$ cat src/rtl/data_memory_if.sv
// data_memory_if: request/response bundle between the datapath and the data memory.
//   master: drives MemRead, MemWrite, Funct3, Address, WriteData;
//           receives ReadData, Ready, Busy, AccessErr.
//   slave : the data memory side (directions mirrored).
interface data_memory_if;
  logic        MemRead;
  logic        MemWrite;
  logic [2:0]  Funct3;
  logic [31:0] Address;
  logic [31:0] WriteData;
  logic [31:0] ReadData;
  logic        Ready;
  logic        Busy;
  logic        AccessErr;

  modport master (
    output MemRead, MemWrite, Funct3, Address, WriteData,
    input  ReadData, Ready, Busy, AccessErr
  );

  modport slave (
    input  MemRead, MemWrite, Funct3, Address, WriteData,
    output ReadData, Ready, Busy, AccessErr
  );
endinterface

$ cat src/rtl/data_memory.sv
// data_memory: word-organised RV32I data memory with configurable wait states.
//   clk   : rising-edge clock
//   rst_n : synchronous active-low reset (aborts any request in flight)
//   bus   : data_memory_if.slave
//     MemRead/MemWrite : request strobes (exactly one must be high to request)
//     Funct3           : 000 B, 001 H, 010 W, 100 BU, 101 HU
//     Address          : byte address; wraps modulo 4*DEPTH_WORDS
//     WriteData        : store data, low bytes used for B/H
//     ReadData         : extended load result, valid while Ready=1
//     Ready            : one-cycle response pulse
//     Busy             : request in flight (after acceptance through Ready)
//     AccessErr        : valid with Ready; misaligned or illegal access
module data_memory #(
  parameter int DEPTH_WORDS = 64,
  parameter int WAIT_STATES = 1
) (
  input logic          clk,
  input logic          rst_n,
  data_memory_if.slave bus
);

  localparam int AW = $clog2(DEPTH_WORDS);

  typedef enum logic [1:0] {IDLE, WAIT, RESP} state_t;

  state_t          state;
  state_t          nextState;
  logic [3:0]      waitCnt;

  logic            reqWrite;
  logic [2:0]      reqFunct3;
  logic [AW+1:0]   reqAddr;
  logic [31:0]     reqData;

  logic [31:0]     mem [DEPTH_WORDS];
  logic [31:0]     readDataQ;
  logic            accessErrQ;

  logic            request;
  logic            accept;
  logic            lastWait;
  logic            commit;
  logic            curWrite;
  logic [2:0]      curFunct3;
  logic [AW+1:0]   curAddr;
  logic [31:0]     curData;
  logic [AW-1:0]   wordIdx;
  logic            curErr;
  logic [3:0]      byteEn;
  logic [31:0]     laneData;

  function automatic logic isAccessErr(input logic [2:0] f3, input logic [1:0] lo,
                                       input logic wr);
    logic err;
    err = 1'b0;
    case (f3)
      3'b000:  err = 1'b0;
      3'b001:  err = lo[0];
      3'b010:  err = |lo;
      3'b100:  err = wr;
      3'b101:  err = wr | lo[0];
      default: err = 1'b1;
    endcase
    return err;
  endfunction

  function automatic logic [3:0] storeByteEn(input logic [1:0] size, input logic [1:0] lo);
    logic [3:0] be;
    case (size)
      2'b00:   be = 4'b0001 << lo;
      2'b01:   be = lo[1] ? 4'b1100 : 4'b0011;
      default: be = 4'b1111;
    endcase
    return be;
  endfunction

  // Replicate the store data so every enabled lane sees the right bytes.
  function automatic logic [31:0] storeLanes(input logic [1:0] size, input logic [31:0] wd);
    logic [31:0] lanes;
    case (size)
      2'b00:   lanes = {4{wd[7:0]}};
      2'b01:   lanes = {2{wd[15:0]}};
      default: lanes = wd;
    endcase
    return lanes;
  endfunction

  function automatic logic [31:0] loadExtend(input logic [31:0] word, input logic [2:0] f3,
                                             input logic [1:0] lo);
    logic        [7:0]  b;
    logic        [15:0] h;
    logic signed [7:0]  sb;
    logic signed [15:0] sh;
    logic signed [31:0] ext;
    b   = word[8*lo +: 8];
    h   = lo[1] ? word[31:16] : word[15:0];
    sb  = signed'(b);
    sh  = signed'(h);
    ext = '0;
    case (f3)
      3'b000:  ext = 32'(sb);
      3'b001:  ext = 32'(sh);
      3'b010:  ext = signed'(word);
      3'b100:  ext = signed'({24'b0, b});
      3'b101:  ext = signed'({16'b0, h});
      default: ext = '0;
    endcase
    return unsigned'(ext);
  endfunction

  // A new request is taken in IDLE or on the edge that ends the Ready cycle.
  always_comb begin
    request  = bus.MemRead ^ bus.MemWrite;
    accept   = request && (state == IDLE || state == RESP);
    lastWait = (state == WAIT) && (({1'b0, waitCnt} + 5'd1) == 5'(WAIT_STATES));
    commit   = lastWait || (accept && (WAIT_STATES == 0));

    // With zero wait states the access happens on the accepting edge itself,
    // so the live bus fields are used instead of the latched copy.
    curWrite  = accept ? bus.MemWrite         : reqWrite;
    curFunct3 = accept ? bus.Funct3           : reqFunct3;
    curAddr   = accept ? bus.Address[AW+1:0]  : reqAddr;
    curData   = accept ? bus.WriteData        : reqData;

    wordIdx  = curAddr[AW+1:2];
    curErr   = isAccessErr(curFunct3, curAddr[1:0], curWrite);
    byteEn   = storeByteEn(curFunct3[1:0], curAddr[1:0]);
    laneData = storeLanes(curFunct3[1:0], curData);
  end

  always_comb begin
    nextState = state;
    case (state)
      IDLE: if (request) nextState = (WAIT_STATES == 0) ? RESP : WAIT;
      WAIT: if (lastWait) nextState = RESP;
      RESP: begin
        if (request) nextState = (WAIT_STATES == 0) ? RESP : WAIT;
        else         nextState = IDLE;
      end
      default: nextState = IDLE;
    endcase
  end

  always_ff @(posedge clk) begin
    if (!rst_n) begin
      state      <= IDLE;
      waitCnt    <= '0;
      readDataQ  <= '0;
      accessErrQ <= 1'b0;
    end else begin
      state <= nextState;
      if (accept)              waitCnt <= '0;
      else if (state == WAIT)  waitCnt <= waitCnt + 4'd1;
      // Response fields are loaded on the edge entering RESP and cleared otherwise.
      readDataQ  <= (commit && !curWrite && !curErr)
                    ? loadExtend(mem[wordIdx], curFunct3, curAddr[1:0]) : '0;
      accessErrQ <= commit && curErr;
    end
  end

  always_ff @(posedge clk) begin
    if (accept) begin
      reqWrite  <= bus.MemWrite;
      reqFunct3 <= bus.Funct3;
      reqAddr   <= bus.Address[AW+1:0];
      reqData   <= bus.WriteData;
    end
  end

  // Reset gates the commit so an aborted store never reaches the array.
  always_ff @(posedge clk) begin
    if (rst_n && commit && curWrite && !curErr) begin
      for (int b = 0; b < 4; b++) begin
        if (byteEn[b]) mem[wordIdx][8*b +: 8] <= laneData[8*b +: 8];
      end
    end
  end

  assign bus.Ready     = (state == RESP);
  assign bus.Busy      = (state != IDLE);
  assign bus.ReadData  = readDataQ;
  assign bus.AccessErr = accessErrQ;

endmodule

$ cat src/flat_wrapper.sv
// flat-port wrapper written by rule: the top's interface ports become plain ports
module data_memory_flat 
#(
  parameter int DEPTH_WORDS = 64,
  parameter int WAIT_STATES = 1
)
  (clk, rst_n, bus_MemRead, bus_MemWrite, bus_Funct3, bus_Address, bus_WriteData, bus_ReadData, bus_Ready, bus_Busy, bus_AccessErr);
  data_memory_if bus_i ();
  input logic clk;
  input logic rst_n;
  input wire logic [$bits(bus_i.MemRead)-1:0] bus_MemRead;
  input wire logic [$bits(bus_i.MemWrite)-1:0] bus_MemWrite;
  input wire logic [$bits(bus_i.Funct3)-1:0] bus_Funct3;
  input wire logic [$bits(bus_i.Address)-1:0] bus_Address;
  input wire logic [$bits(bus_i.WriteData)-1:0] bus_WriteData;
  output wire logic [$bits(bus_i.ReadData)-1:0] bus_ReadData;
  output wire logic [$bits(bus_i.Ready)-1:0] bus_Ready;
  output wire logic [$bits(bus_i.Busy)-1:0] bus_Busy;
  output wire logic [$bits(bus_i.AccessErr)-1:0] bus_AccessErr;
  assign bus_i.MemRead = bus_MemRead;
  assign bus_i.MemWrite = bus_MemWrite;
  assign bus_i.Funct3 = bus_Funct3;
  assign bus_i.Address = bus_Address;
  assign bus_i.WriteData = bus_WriteData;
  assign bus_ReadData = bus_i.ReadData;
  assign bus_Ready = bus_i.Ready;
  assign bus_Busy = bus_i.Busy;
  assign bus_AccessErr = bus_i.AccessErr;
  data_memory #(.DEPTH_WORDS(DEPTH_WORDS), .WAIT_STATES(WAIT_STATES)) u_core (.clk(clk), .rst_n(rst_n), .bus(bus_i));
endmodule
$ cat config.mk
export PLATFORM = ihp-sg13g2
export DESIGN_NAME = data_memory_flat
export DESIGN_NICKNAME = d
export VERILOG_FILES = /design/src/rtl/data_memory_if.sv /design/src/rtl/data_memory.sv /design/src/flat_wrapper.sv
export SDC_FILE = /design/constraint.sdc
export NUM_CORES = 2
export LEC_CHECK = 0
export BUFFER_PORTS_ARGS = -buffer_cell sg13g2_buf_4
export CAP_MARGIN = 20
export CORE_ASPECT_RATIO = 0.6
export CORE_UTILIZATION = 55
export DETAILED_ROUTE_END_ITERATION = 10
export PLACE_DENSITY = 0.74
export SLEW_MARGIN = 10
export SYNTH_ARGS = -nofsm -noshare
export SYNTH_HDL_FRONTEND = slang
export SYNTH_SLANG_ARGS = --single-unit
export TNS_END_PERCENT = 5
$ cat constraint.sdc
create_clock -name clk -period 2.9 [get_ports clk]
set_clock_uncertainty 0.1 [all_clocks]
set_input_delay 0.58 -clock clk [delete_from_list [all_inputs] [get_ports clk]]
set_output_delay 0.58 -clock clk [all_outputs]
set_load 0.05 [all_outputs]
$ cat ihp-sg13g2_excerpts/config.mk
# Some lines of ihp-sg13g2/config.mk
# A value set with ?= is a default, which the design's own settings replace.
export DONT_USE_CELLS += \
sg13g2_lgcp_1 \
sg13g2_sighold \
sg13g2_slgcp_1 \
sg13g2_dfrbp_2
export IO_PLACER_V ?= Metal2
export IO_PLACER_H ?= Metal3
export MIN_ROUTING_LAYER    ?= Metal2
export MAX_ROUTING_LAYER    ?= Metal5
$ cat ihp-sg13g2_excerpts/tech.lef
# Some lines of ihp-sg13g2/lef/sg13g2_tech.lef
LAYER Metal2
  TYPE ROUTING ;
  DIRECTION VERTICAL ;
  PITCH 0.48 ;
  WIDTH 0.20 ;
END Metal2
LAYER Metal3
  TYPE ROUTING ;
  DIRECTION HORIZONTAL ;
  PITCH 0.42 ;
  WIDTH 0.20 ;
END Metal3
LAYER Metal4
  TYPE ROUTING ;
  DIRECTION VERTICAL ;
  PITCH 0.48 ;
  WIDTH 0.20 ;
END Metal4
LAYER Metal5
  TYPE ROUTING ;
  DIRECTION HORIZONTAL ;
  PITCH 0.42 ;
  WIDTH 0.20 ;
END Metal5
# Some lines of ihp-sg13g2/lef/sg13g2_stdcell.lef
SITE CoreSite
  CLASS CORE ;
  SIZE 0.48 BY 3.78 ;
END CoreSite
$ cat ihp-sg13g2_excerpts/setRC.tcl
# Some lines of ihp-sg13g2/setRC.tcl
# kohm/um and pF/um, for estimates until the routed wires are extracted.
set_layer_rc -layer Metal2 -resistance 2.53519E-03 -capacitance 1.69121E-04
set_layer_rc -layer Metal3 -resistance 1.54329E-03 -capacitance 1.82832E-04
set_layer_rc -layer Metal4 -resistance 6.31424E-04 -capacitance 1.66454E-04
set_layer_rc -layer Metal5 -resistance 6.84051E-04 -capacitance 8.57431E-05
set_wire_rc -signal -resistance 2.07259E-03 -capacitance 1.73072E-04
set_wire_rc -clock -resistance 2.48603E-03 -capacitance 1.44812E-04
$ cat ihp-sg13g2_excerpts/cells.lib
/* Excerpt of the cell library that the flow read, with its values unchanged. It holds, for a
   selection of cell families, the type with the most instances after synthesis. It also covers part
   of the worst setup path after layout. Some of that path's arcs have their delay table, in full.
   Of an arc's conditions, only those that set its delay on the path are kept. Everything else is
   left out. */
/* ihp-sg13g2/lib/sg13g2_stdcell_typ_1p20V_25C.lib */
library (sg13g2_stdcell_typ_1p20V_25C) {
  delay_model : table_lookup;
  capacitive_load_unit (1,pf);
  leakage_power_unit : "1pW";
  time_unit : "1ns";
  voltage_unit : "1V";
  nom_temperature : 25;
  nom_voltage : 1.2;
  operating_conditions (sg13g2_stdcell_typ_1p20V_25C) {
    process : 1;
    temperature : 25;
    voltage : 1.2;
  }
  lu_table_template (TIMING_DELAY_7x7ds1) {
    variable_1 : input_net_transition;
    variable_2 : total_output_net_capacitance;
  }
  cell (sg13g2_a22oi_1) {
    area : 10.8486;
    pin (Y) {
      direction : "output";
      function : "!((A1*A2)+(B1*B2))";
      timing () {
        related_pin : "B2";
        timing_sense : negative_unate;
        timing_type : combinational;
        when : "(A1 * !A2)";
        cell_fall (TIMING_DELAY_7x7ds1) {
          index_1 ("0.0186, 0.0966, 0.174, 0.3294, 0.6408, 1.263, 2.5074");
          index_2 ("0.001, 0.0234, 0.039, 0.0648, 0.108, 0.18, 0.3");
          values ( \
            "0.0346027, 0.128508, 0.192537, 0.297978, 0.474808, 0.768829, 1.25867", \
            "0.0598503, 0.170419, 0.23514, 0.340913, 0.517417, 0.811947, 1.30177", \
            "0.0741788, 0.206527, 0.275347, 0.382694, 0.559502, 0.853616, 1.34394", \
            "0.0935818, 0.263053, 0.343488, 0.461037, 0.642365, 0.936887, 1.42612", \
            "0.1207, 0.346919, 0.449692, 0.590871, 0.795374, 1.10384, 1.59528", \
            "0.156251, 0.466003, 0.601299, 0.786018, 1.0386, 1.39681, 1.92503", \
            "0.202641, 0.623543, 0.812434, 1.06019, 1.39482, 1.84742, 2.47895" \
          );
        }
      }
    }
    pin (A1) {
      direction : "input";
      capacitance : 0.00310361;
      rise_capacitance : 0.00308057;
      fall_capacitance : 0.00312665;
    }
    pin (A2) {
      direction : "input";
      capacitance : 0.00309569;
      rise_capacitance : 0.00314706;
      fall_capacitance : 0.00304433;
    }
    pin (B1) {
      direction : "input";
      capacitance : 0.00303787;
      rise_capacitance : 0.00317505;
      fall_capacitance : 0.0029007;
    }
    pin (B2) {
      direction : "input";
      capacitance : 0.00301539;
      rise_capacitance : 0.00307879;
      fall_capacitance : 0.002952;
    }
  }
  cell (sg13g2_buf_1) {
    area : 7.2576;
    pin (X) {
      direction : "output";
      function : "A";
      timing () {
        related_pin : "A";
        timing_sense : positive_unate;
        timing_type : combinational;
        cell_rise (TIMING_DELAY_7x7ds1) {
          index_1 ("0.0186, 0.0966, 0.174, 0.3294, 0.6408, 1.263, 2.5074");
          index_2 ("0.001, 0.0234, 0.039, 0.0648, 0.108, 0.18, 0.3");
          values ( \
            "0.0497009, 0.115315, 0.158891, 0.230819, 0.350969, 0.551218, 0.884669", \
            "0.0829743, 0.149228, 0.192875, 0.26469, 0.385024, 0.585176, 0.91895", \
            "0.103788, 0.170779, 0.214343, 0.286279, 0.406452, 0.606907, 0.940268", \
            "0.132908, 0.202704, 0.246186, 0.317797, 0.437829, 0.63809, 0.971759", \
            "0.172056, 0.249008, 0.292117, 0.363637, 0.483223, 0.683356, 1.01661", \
            "0.224761, 0.315172, 0.358203, 0.429152, 0.5489, 0.747993, 1.08054", \
            "0.295565, 0.406667, 0.45348, 0.525325, 0.64542, 0.845755, 1.1786" \
          );
        }
      }
    }
    pin (A) {
      direction : "input";
      capacitance : 0.00226339;
      rise_capacitance : 0.00229273;
      fall_capacitance : 0.00223405;
    }
  }
  cell (sg13g2_dfrbpq_1) {
    area : 48.9888;
    cell_leakage_power : 510.516;
    pin (Q) {
      direction : "output";
      function : "IQ";
    }
    pin (CLK) {
      direction : "input";
      capacitance : 0.00276968;
      rise_capacitance : 0.00296935;
      fall_capacitance : 0.00253673;
    }
    pin (D) {
      direction : "input";
      capacitance : 0.00141962;
      rise_capacitance : 0.00140953;
      fall_capacitance : 0.00142972;
    }
    pin (RESET_B) {
      direction : "input";
      capacitance : 0.00508666;
      rise_capacitance : 0.00509659;
      fall_capacitance : 0.00507838;
    }
    ff (IQ,IQN) {
      clear : "RESET_B'";
      clocked_on : "CLK";
      next_state : "D";
    }
  }
  cell (sg13g2_nand2_1) {
    area : 7.2576;
    cell_leakage_power : 81.2456;
    pin (Y) {
      direction : "output";
      function : "!(A*B)";
    }
    pin (A) {
      direction : "input";
      capacitance : 0.00288593;
      rise_capacitance : 0.00292764;
      fall_capacitance : 0.00284422;
    }
    pin (B) {
      direction : "input";
      capacitance : 0.00297812;
      rise_capacitance : 0.00309603;
      fall_capacitance : 0.0028602;
    }
  }
  cell (sg13g2_nand2_2) {
    area : 10.8864;
    pin (Y) {
      direction : "output";
      function : "!(A*B)";
      timing () {
        related_pin : "A";
        timing_sense : negative_unate;
        timing_type : combinational;
        cell_rise (TIMING_DELAY_7x7ds1) {
          index_1 ("0.0186, 0.0966, 0.174, 0.3294, 0.6408, 1.263, 2.5074");
          index_2 ("0.001, 0.0468, 0.078, 0.1296, 0.216, 0.36, 0.6");
          values ( \
            "0.0204448, 0.0866931, 0.130066, 0.201709, 0.321519, 0.521535, 0.854174", \
            "0.0389719, 0.129352, 0.17423, 0.246253, 0.366263, 0.566894, 0.898911", \
            "0.0479238, 0.162963, 0.213153, 0.287989, 0.408361, 0.608127, 0.94122", \
            "0.0586559, 0.215349, 0.278572, 0.365618, 0.493871, 0.696396, 1.0294", \
            "0.0700427, 0.290943, 0.376267, 0.490198, 0.644725, 0.866484, 1.20814", \
            "0.0791267, 0.387389, 0.510154, 0.665455, 0.870482, 1.14542, 1.53377", \
            "0.0791996, 0.503868, 0.678895, 0.90381, 1.19155, 1.56492, 2.05927" \
          );
        }
      }
    }
    pin (A) {
      direction : "input";
      capacitance : 0.00559162;
      rise_capacitance : 0.00568422;
      fall_capacitance : 0.00549903;
    }
    pin (B) {
      direction : "input";
      capacitance : 0.00571313;
      rise_capacitance : 0.00595231;
      fall_capacitance : 0.00547395;
    }
  }
  cell (sg13g2_o21ai_1) {
    area : 9.072;
    cell_leakage_power : 126.64;
    pin (Y) {
      direction : "output";
      function : "!((A1+A2)*B1)";
    }
    pin (A1) {
      direction : "input";
      capacitance : 0.00337155;
      rise_capacitance : 0.00346418;
      fall_capacitance : 0.00327892;
    }
    pin (A2) {
      direction : "input";
      capacitance : 0.0033406;
      rise_capacitance : 0.00352754;
      fall_capacitance : 0.00315366;
    }
    pin (B1) {
      direction : "input";
      capacitance : 0.00320963;
      rise_capacitance : 0.00329962;
      fall_capacitance : 0.00311964;
    }
  }
}
# --- After elaboration in Yosys (flattened, before gate mapping) ---
# Memory sizes are Yosys's and may differ from the RTL's.
# Cells that the tools add are included.
word_totals:
  out_inout_bits: 35
  ff_bits: 83
  mem_bits_rw: 2048
  word_cells: 71
  memories: 1
memory_table:
  columns: ["name", "words", "width", "read_ports", "rd_ports_with_merged_regs", "write_ports", "line", "source"]
  rows:
  - ["u_core.mem", 64, 32, 1, 0, 1, "data_memory.sv:35", "logic [31:0] mem [DEPTH_WORDS];"]
classes:
  addsub: 2
  n_shift: 2
  n_bitwise: 3
  mux: 26
  n_eq_ne: 10
  reduce_logical: 19
op_table:
  columns: ["op", "count"]
  rows:
  - ["one-hot mux 32 bit (5 select lines)", 1]
  - ["one-hot mux 32 bit (2 select lines)", 1]
  - ["two-way mux 32 bit", 1]
  - ["indexed part select 32 x 6 -> 8 bit", 1]
  - ["two-way mux 16 bit", 1]
  - ["two-way mux 1 bit", 14]
  - ["logical AND 1 bit", 8]
  - ["two-way mux 8 bit", 1]
  - ["one-hot mux 4 bit (2 select lines)", 1]
  - ["equality test 3 bit (second input constant)", 2]
  - ["one-hot mux 2 bit (3 select lines)", 1]
  - ["adder 4 x 1 -> 5 bit (second input constant)", 1]
  - ["equality test 5 x 1 -> 1 bit (second input constant)", 1]
  - ["one-hot mux 1 bit (5 select lines)", 1]
  - ["adder 4 x 1 -> 4 bit (second input constant)", 1]
  - ["equality test 2 x 1 -> 1 bit (second input constant)", 2]
  - ["logical NOT 2 bit", 2]
  - ["two-way mux 2 bit", 2]
  - ["two-way mux 4 bit", 1]
  - ["!= test 2 x 1 -> 1 bit (second input constant)", 2]
  - ["AND reduction 2 bit", 2]
  - ["OR reduction 2 bit", 2]
  - ["<< shifter 1 x 2 -> 4 bit (first input constant)", 1]
  - ["equality test 3 x 1 -> 1 bit (second input constant)", 1]
  - ["10 further kinds", 11]

# --- Longest topological paths before layout ---
depth:
  word_depth: 10
  ltp_mapped: 21
  depth_no_buf: 12

# --- Least setup slack after synthesis ---
# OpenSTA, ideal clock, no wires.
synth_timing:
  path_kind: "in2reg"
  start: "input port bus_MemWrite"
  end: "register u_core.readDataQ[13], in the netlist u_core.bus.ReadData[13]"
  setup_slack_ps: 355
  path_buffers: 7
  setup_ps: 119
  required_time_ps: 2681
  arrival_ps: 2326
  cell_stages: 17
  path_cell_list: "buf_8 -> xor2_1 -> buf_8 -> nand2_2 -> buf_16 -> buf_16 -> buf_16 -> a221oi_1 -> nor4_1 -> nor4_2 -> nand4_1 -> nor4_2 -> a221oi_1 -> and3_2 -> buf_8 -> buf_16 -> or2_1"
synth_between:
  elab_chain_cells: 8
  elab_cells_between_ends: 22
synth_rtl:
  columns: ["element", "line", "source"]
  rows:
  - ["start: declaration", "flat_wrapper.sv:12", "input wire logic [$bits(bus_i.MemWrite)-1:0] bus_MemWrite;"]
  - ["branches (longest 8 deep; another with memory (64 x 32 bit))", null, null]
  - ["end signal: assignment", "data_memory.sv:155", "readDataQ <= (commit && !curWrite && !curErr)"]
  - ["end: declaration", "data_memory.sv:36", "logic [31:0] readDataQ;"]
# Several ways; the timed one is not identified.
# A chain may end at the register's enable or synchronous reset.

# --- Worst setup path after layout ---
layout_timing:
  start: "input port bus_MemRead"
  end: "register u_core.readDataQ[17], in the netlist u_core.bus.ReadData[17]"
layout_between:
  elab_chain_cells: 8
  elab_cells_between_ends: 22
layout_rtl:
  columns: ["element", "line", "source"]
  rows:
  - ["start: declaration", "flat_wrapper.sv:11", "input wire logic [$bits(bus_i.MemRead)-1:0] bus_MemRead;"]
  - ["bitwise XOR 1 bit *", "data_memory.sv:113", "request = bus.MemRead ^ bus.MemWrite;"]
  - ["logical AND 1 bit *", "data_memory.sv:114", "accept = request && (state == IDLE || state == RESP);"]
  - ["branches (longest 6 deep; another with memory (64 x 32 bit))", null, null]
# Every way passes the cells marked *.

# --- The excerpt's cells in the synthesized netlist ---
synth_cells_by_type:
  columns: ["cell_type", "count", "total_area_um2"]
  rows:
  - ["nand2_1", 2221, 16119.1]
  - ["o21ai_1", 2161, 19604.6]
  - ["dfrbpq_1", 2131, 104395.1]
  - ["a22oi_1", 1080, 11716.5]
  - ["buf_1", 289, 2097.4]
  - ["nand2_2", 181, 1970.4]
  - ["types not in the excerpt (34)", 1910, 26499.3]
  - ["all cells", 9973, 182402.5]

# --- Slew, load and delay along the final worst setup path ---
# Extracted parasitics: loads include the wires, and delays are computed at the effective capacitance, not at the whole load.
layout_path_start:
  path_kind: "in2reg"
  input_arrival_ns: 0.5800
layout_path_arcs:
  columns: ["cell_type", "arc", "edges", "input_wire_delay_ns", "input_transition_ns", "fanout", "output_load_pF", "arc_delay_ns", "out_arrival_ns"]
  rows:
  - ["buf_4", "A->X", "fall->fall", 0.0000, 0.0001, 3, 0.0552, 0.0887, 0.6688]
  - ["xor2_1", "A->X", "fall->fall", 0.0043, 0.0567, 1, 0.0042, 0.1106, 0.7836]
  - ["buf_2", "A->X", "fall->fall", 0.0000, 0.0525, 3, 0.0242, 0.1080, 0.8917]
  - ["nand2_2", "A->Y", "fall->rise", 0.0004, 0.0494, 6, 0.0316, 0.0779, 0.9699]
  - ["buf_2", "A->X", "rise->rise", 0.0008, 0.0784, 8, 0.0476, 0.1564, 1.1271]
  - ["buf_1", "A->X", "rise->rise", 0.0010, 0.1040, 8, 0.0428, 0.2053, 1.3335]
  - ["or2_1", "A->X", "rise->rise", 0.0002, 0.1795, 1, 0.0045, 0.1293, 1.4629]
  - ["o21ai_1", "B1->Y", "rise->fall", 0.0000, 0.0338, 2, 0.0301, 0.1606, 1.6235]
  - ["buf_2", "A->X", "fall->fall", 0.0005, 0.1891, 3, 0.0399, 0.1793, 1.8034]
  - ["a22oi_1", "B2->Y", "fall->rise", 0.0007, 0.0770, 1, 0.0263, 0.2241, 2.0281]
  - ["buf_4", "A->X", "rise->rise", 0.0010, 0.2481, 1, 0.0045, 0.1661, 2.1952]
  - ["nand4_1", "D->Y", "rise->fall", 0.0000, 0.0339, 1, 0.0193, 0.2335, 2.4288]
  - ["buf_4", "A->X", "fall->fall", 0.0004, 0.2480, 3, 0.0377, 0.1680, 2.5972]
  - ["nor2_1", "B->Y", "fall->rise", 0.0015, 0.0499, 1, 0.0040, 0.0627, 2.6614]
  - ["a22oi_1", "B2->Y", "rise->fall", 0.0000, 0.0553, 2, 0.0273, 0.1638, 2.8253]
  - ["and3_2", "A->X", "fall->fall", 0.0009, 0.1955, 8, 0.0417, 0.2056, 3.0318]
  - ["buf_2", "A->X", "fall->fall", 0.0008, 0.0833, 8, 0.0267, 0.1261, 3.1586]
  - ["nand2b_1", "A_N->Y", "fall->fall", 0.0001, 0.0538, 1, 0.0056, 0.0968, 3.2555]
layout_capture:
  arrival_ns: 3.2556
  required_time_ns: 3.1094
  setup_slack_ns: -0.1461

==> summary.md <==
| Metric | Value |
|---|---|
| Die Wd | 779 um |
| Metal4 routed WL | 36100 um |
| Initial antenna violation count | 0 |
| Die H | 481 um |
| Reg2reg setup slack | -40 ps |
| Clock Sinks | 2131 |
| Leak Pwr | 7.95 uW |
| GRT Overall Usage | 0.171 |
| Clk buf depth | 4 |
| Syn Area/Cell | 18.3 um2 |
| H-tree depth | 6 |
| Post-DP HPWL | 407000 um |
| Worst vdd ir | 0.0205 V |
| CTS buffer count | 340 |
| Core area | 329000 um2 |
| CP startpoint kind | input port |
| Largest net degree at the start of global routing | 9 |
| Net count reported at finish | 14000 |
| Syn-to-layout area delta | 28.6% |
| Synth Instances | 9973 |
| Worst Path Max Fanout | 8 |
| Synth top cells by count | nand2_1, o21ai_1, dfrbpq_1, a22oi_1, buf_4 |
| Worst-Skew Late Latency | 440 ps |
| Yosys cell types | 40 |
| Vias in the first global route | 88900 |
| TritonRoute pass-1 iters | 6 |
| Arrival time worst endpoint | 3260 ps |
| Post-DP Area | 216000 um2 |
| Power Total | 80900 uW |
| Setup TNS Final | -2860 ps |
| Outcome | finished with violations |
| Pins Over Slew Limit | 0 |
| Metal2 wire length | 212000 um |
| Initial drt markers | 7656 |
| Final Hold Viols | 0 |
| Setup WS pre-CTS | -627 ps |
| Crit Path Class | in -> reg |
| Required time of the worst setup path | 3110 ps |
| Via-to-Cell Ratio | 6.46 |
| Period utilisation layout | 1.05 |
| Synth Cell Area | 182000 um2 |
| WL final | 515000 um |
| Power Density | 345 nW/um2 |
| CP top delay family | buffers and inverters |
| Total number of vias | 90200 |
| Worst path most repeated cell | buf_2 |
| Clock-pin slew on the worst setup and hold paths | 20 ps |
| Initial Utilization | 0.555 |
| Setup WS post-layout | -146 ps |
| Area contributors post-synth | dfrbpq_1, o21ai_1, nand2_1 |
| Share of layout cells above drive strength 1 | 0.168 |
| Relative slew slack | 0.774 |
| Share of the synthesized area in the top cell type | 0.572 |
| CP max stage delay | 230 ps |
| CTS tree | built |
| CP Buf/Inv Count | 8 |
| Final min period | 3050 ps |
| Area leader, netlist | dfrbpq_1 |
| FF+latch count, synth | 2131 |
| DR WL/cell | 36.9 um |
| Worst-Margin Slew | 567 ps |
| Ports | 106 |
| Num tapcells | 0 |
| Die area | 375000 um2 |
| Max-cap violations | 0 |
| Worst hold path type | reg -> reg |
| Hold slack | 182 ps |
| Ys flop type | dfrbpq_1 |
| Count leader, synth | nand2_1 |
| Crit-path slowest cell | nand4_1 |
| Root buf cell | buf_16 |
| Max-fanout violation count | 0 |
| Sequential fraction of the synthesis area | 0.572 |
| Final ANT Viol Nets | 0 |
| Worst setup EP type | register |
| RSZ-0062 raised after global routing | true |
| Final routed DRC violation total | 0 |
| Max frequency | 328 MHz |
| Cell Rows | 117 |
| GR Overflow Total | 0 |
| Final Cell Area | 235000 um2 |
| Global placement routability congestion | 0.661 |
| Crit-path cells | buf_4 > xor2_1 > buf_2 > nand2_2 > buf_2 > buf_1 > or2_1 > o21ai_1 > buf_2 > a22oi_1 > buf_4 > nand4_1 > buf_4 > nor2_1 > a22oi_1 > and3_2 > buf_2 > nand2b_1 |
| N_diodes | 0 |
| Final setup viols | 27 |
| Port bufs | 81 |
| Failing checks | setup timing |
| First-pass GRT wire length | 734000 um |
| WL Metal3 | 250000 um |
| Yosys warnings | 1 |
==> sequential cells by signal (all words and copies together) (netlist names) <==
signal	flops
u_core.mem	2048
u_core.bus.ReadData	32
u_core.reqData	32
u_core.reqAddr	8
u_core.waitCnt	4
u_core.reqFunct3	3
u_core.state	2
u_core.bus.AccessErr	1
u_core.reqWrite	1
==> path summary, 6_finish.rpt <==
check / start / to / cells after the start
setup / recovery: bus_MemRead / u_core.bus.ReadData[17]$_SDFF_PN0_ / 18
hold / removal: u_core.mem[41][10]$_DFFE_PP_ / u_core.mem[41][10]$_DFFE_PP_ / 2
setup reg to reg: u_core.state[0]$_SDFFE_PN0P_ / u_core.bus.ReadData[17]$_SDFF_PN0_ / 18
hold reg to reg: u_core.mem[41][10]$_DFFE_PP_ / u_core.mem[41][10]$_DFFE_PP_ / 2
==> layer usage <==
metal | global-route usage | up-vias | part of all wire
Metal4 | 0.0118 | 541 | 0.070
Metal3 | 0.305 | 5074 | 0.49
Metal2 | 0.351 | 42100 | 0.41
Metal5 | 0.0172 | - | 0.033
Metal1 | - | 42500 | -
==> per-stage QoR <==
step	util	std cells
2_1_floorplan	-	12100
3_3_place_gp	0.658	13600
3_5_place_dp	0.659	13600
4_1_cts	0.713	14000
5_1_grt	0.714	14000
6_report	0.714	14000
==> kinds of logic after synthesis <==
logic type                after synthesis  synth area share
and+or+nand+nor                      3051             0.136
AOI/OAI and AO/OA                    3435             0.185
other                                   1         0.0000398
muxes                                  93           0.00925
DFF                                  2131             0.572
buffers and inverters                1256            0.0977
xor gates and xnor gates                6          0.000477
==> final cells by class <==
cell class | count | area [um2]
clock buffer | 394 | 17900
multi-input combinational | 6585 | 60200
timing repair buffer | 2694 | 36400
sequential | 2131 | 104000
inverter | 36 | 252
fill | 13600 | 94000
tie | 2131 | 15500
==> timing repair <==
item	4_1_cts	5_1_grt
setup endpoints to repair	38	62
pin swaps	3	18
endpoints found under the hold margin	0	0
gates resized for setup	7	29
setup buffers	0	12
hold buffers	0	0
==> report_power, final <==
group	switching, uW	total (uW)	internal, uW
clock network	9670	29400	19700
registers	316	41200	40900
logic	6240	10300	4030
total	16200	80900	64700
==> cells in the final DEF, fill, tap and decap left out, types with 9 or more instances in the layout <==
master / n
buf_8: 518
a21o_1: 23
and3_1: 13
buf_2: 390
a21oi_2: 15
nor2b_1: 15
or2_1: 24
nor2_1: 61
tiehi: 2131
o21ai_1: 2161
nand3b_1: 19
nand4_1: 262
and2_1: 90
nand2b_1: 31
nor4_2: 10
nor3_1: 16
nand2_2: 182
nand3_1: 65
and4_1: 16
nor4_1: 9
buf_4: 756
dfrbpq_1: 2127
inv_1: 27
buf_1: 973
nand2_1: 2220
mux2_1: 90
a22oi_1: 1080
buf_16: 451
a221oi_1: 78
a21oi_1: 78
==> worst reg2reg max path: stages (launching register included) <==
cell,delay [ps]
dfrbpq_2,250
buf_8,110
buf_8,90
buf_1,110
nor2b_1,90
and2_1,120
nor2_2,60
buf_8,100
inv_4,110
mux2_1,220
a22oi_1,220
buf_4,170
nand4_1,230
buf_4,170
nor2_1,60
a22oi_1,160
and3_2,210
buf_2,130
nand2b_1,100
Power figures use the tool's default switching activity.
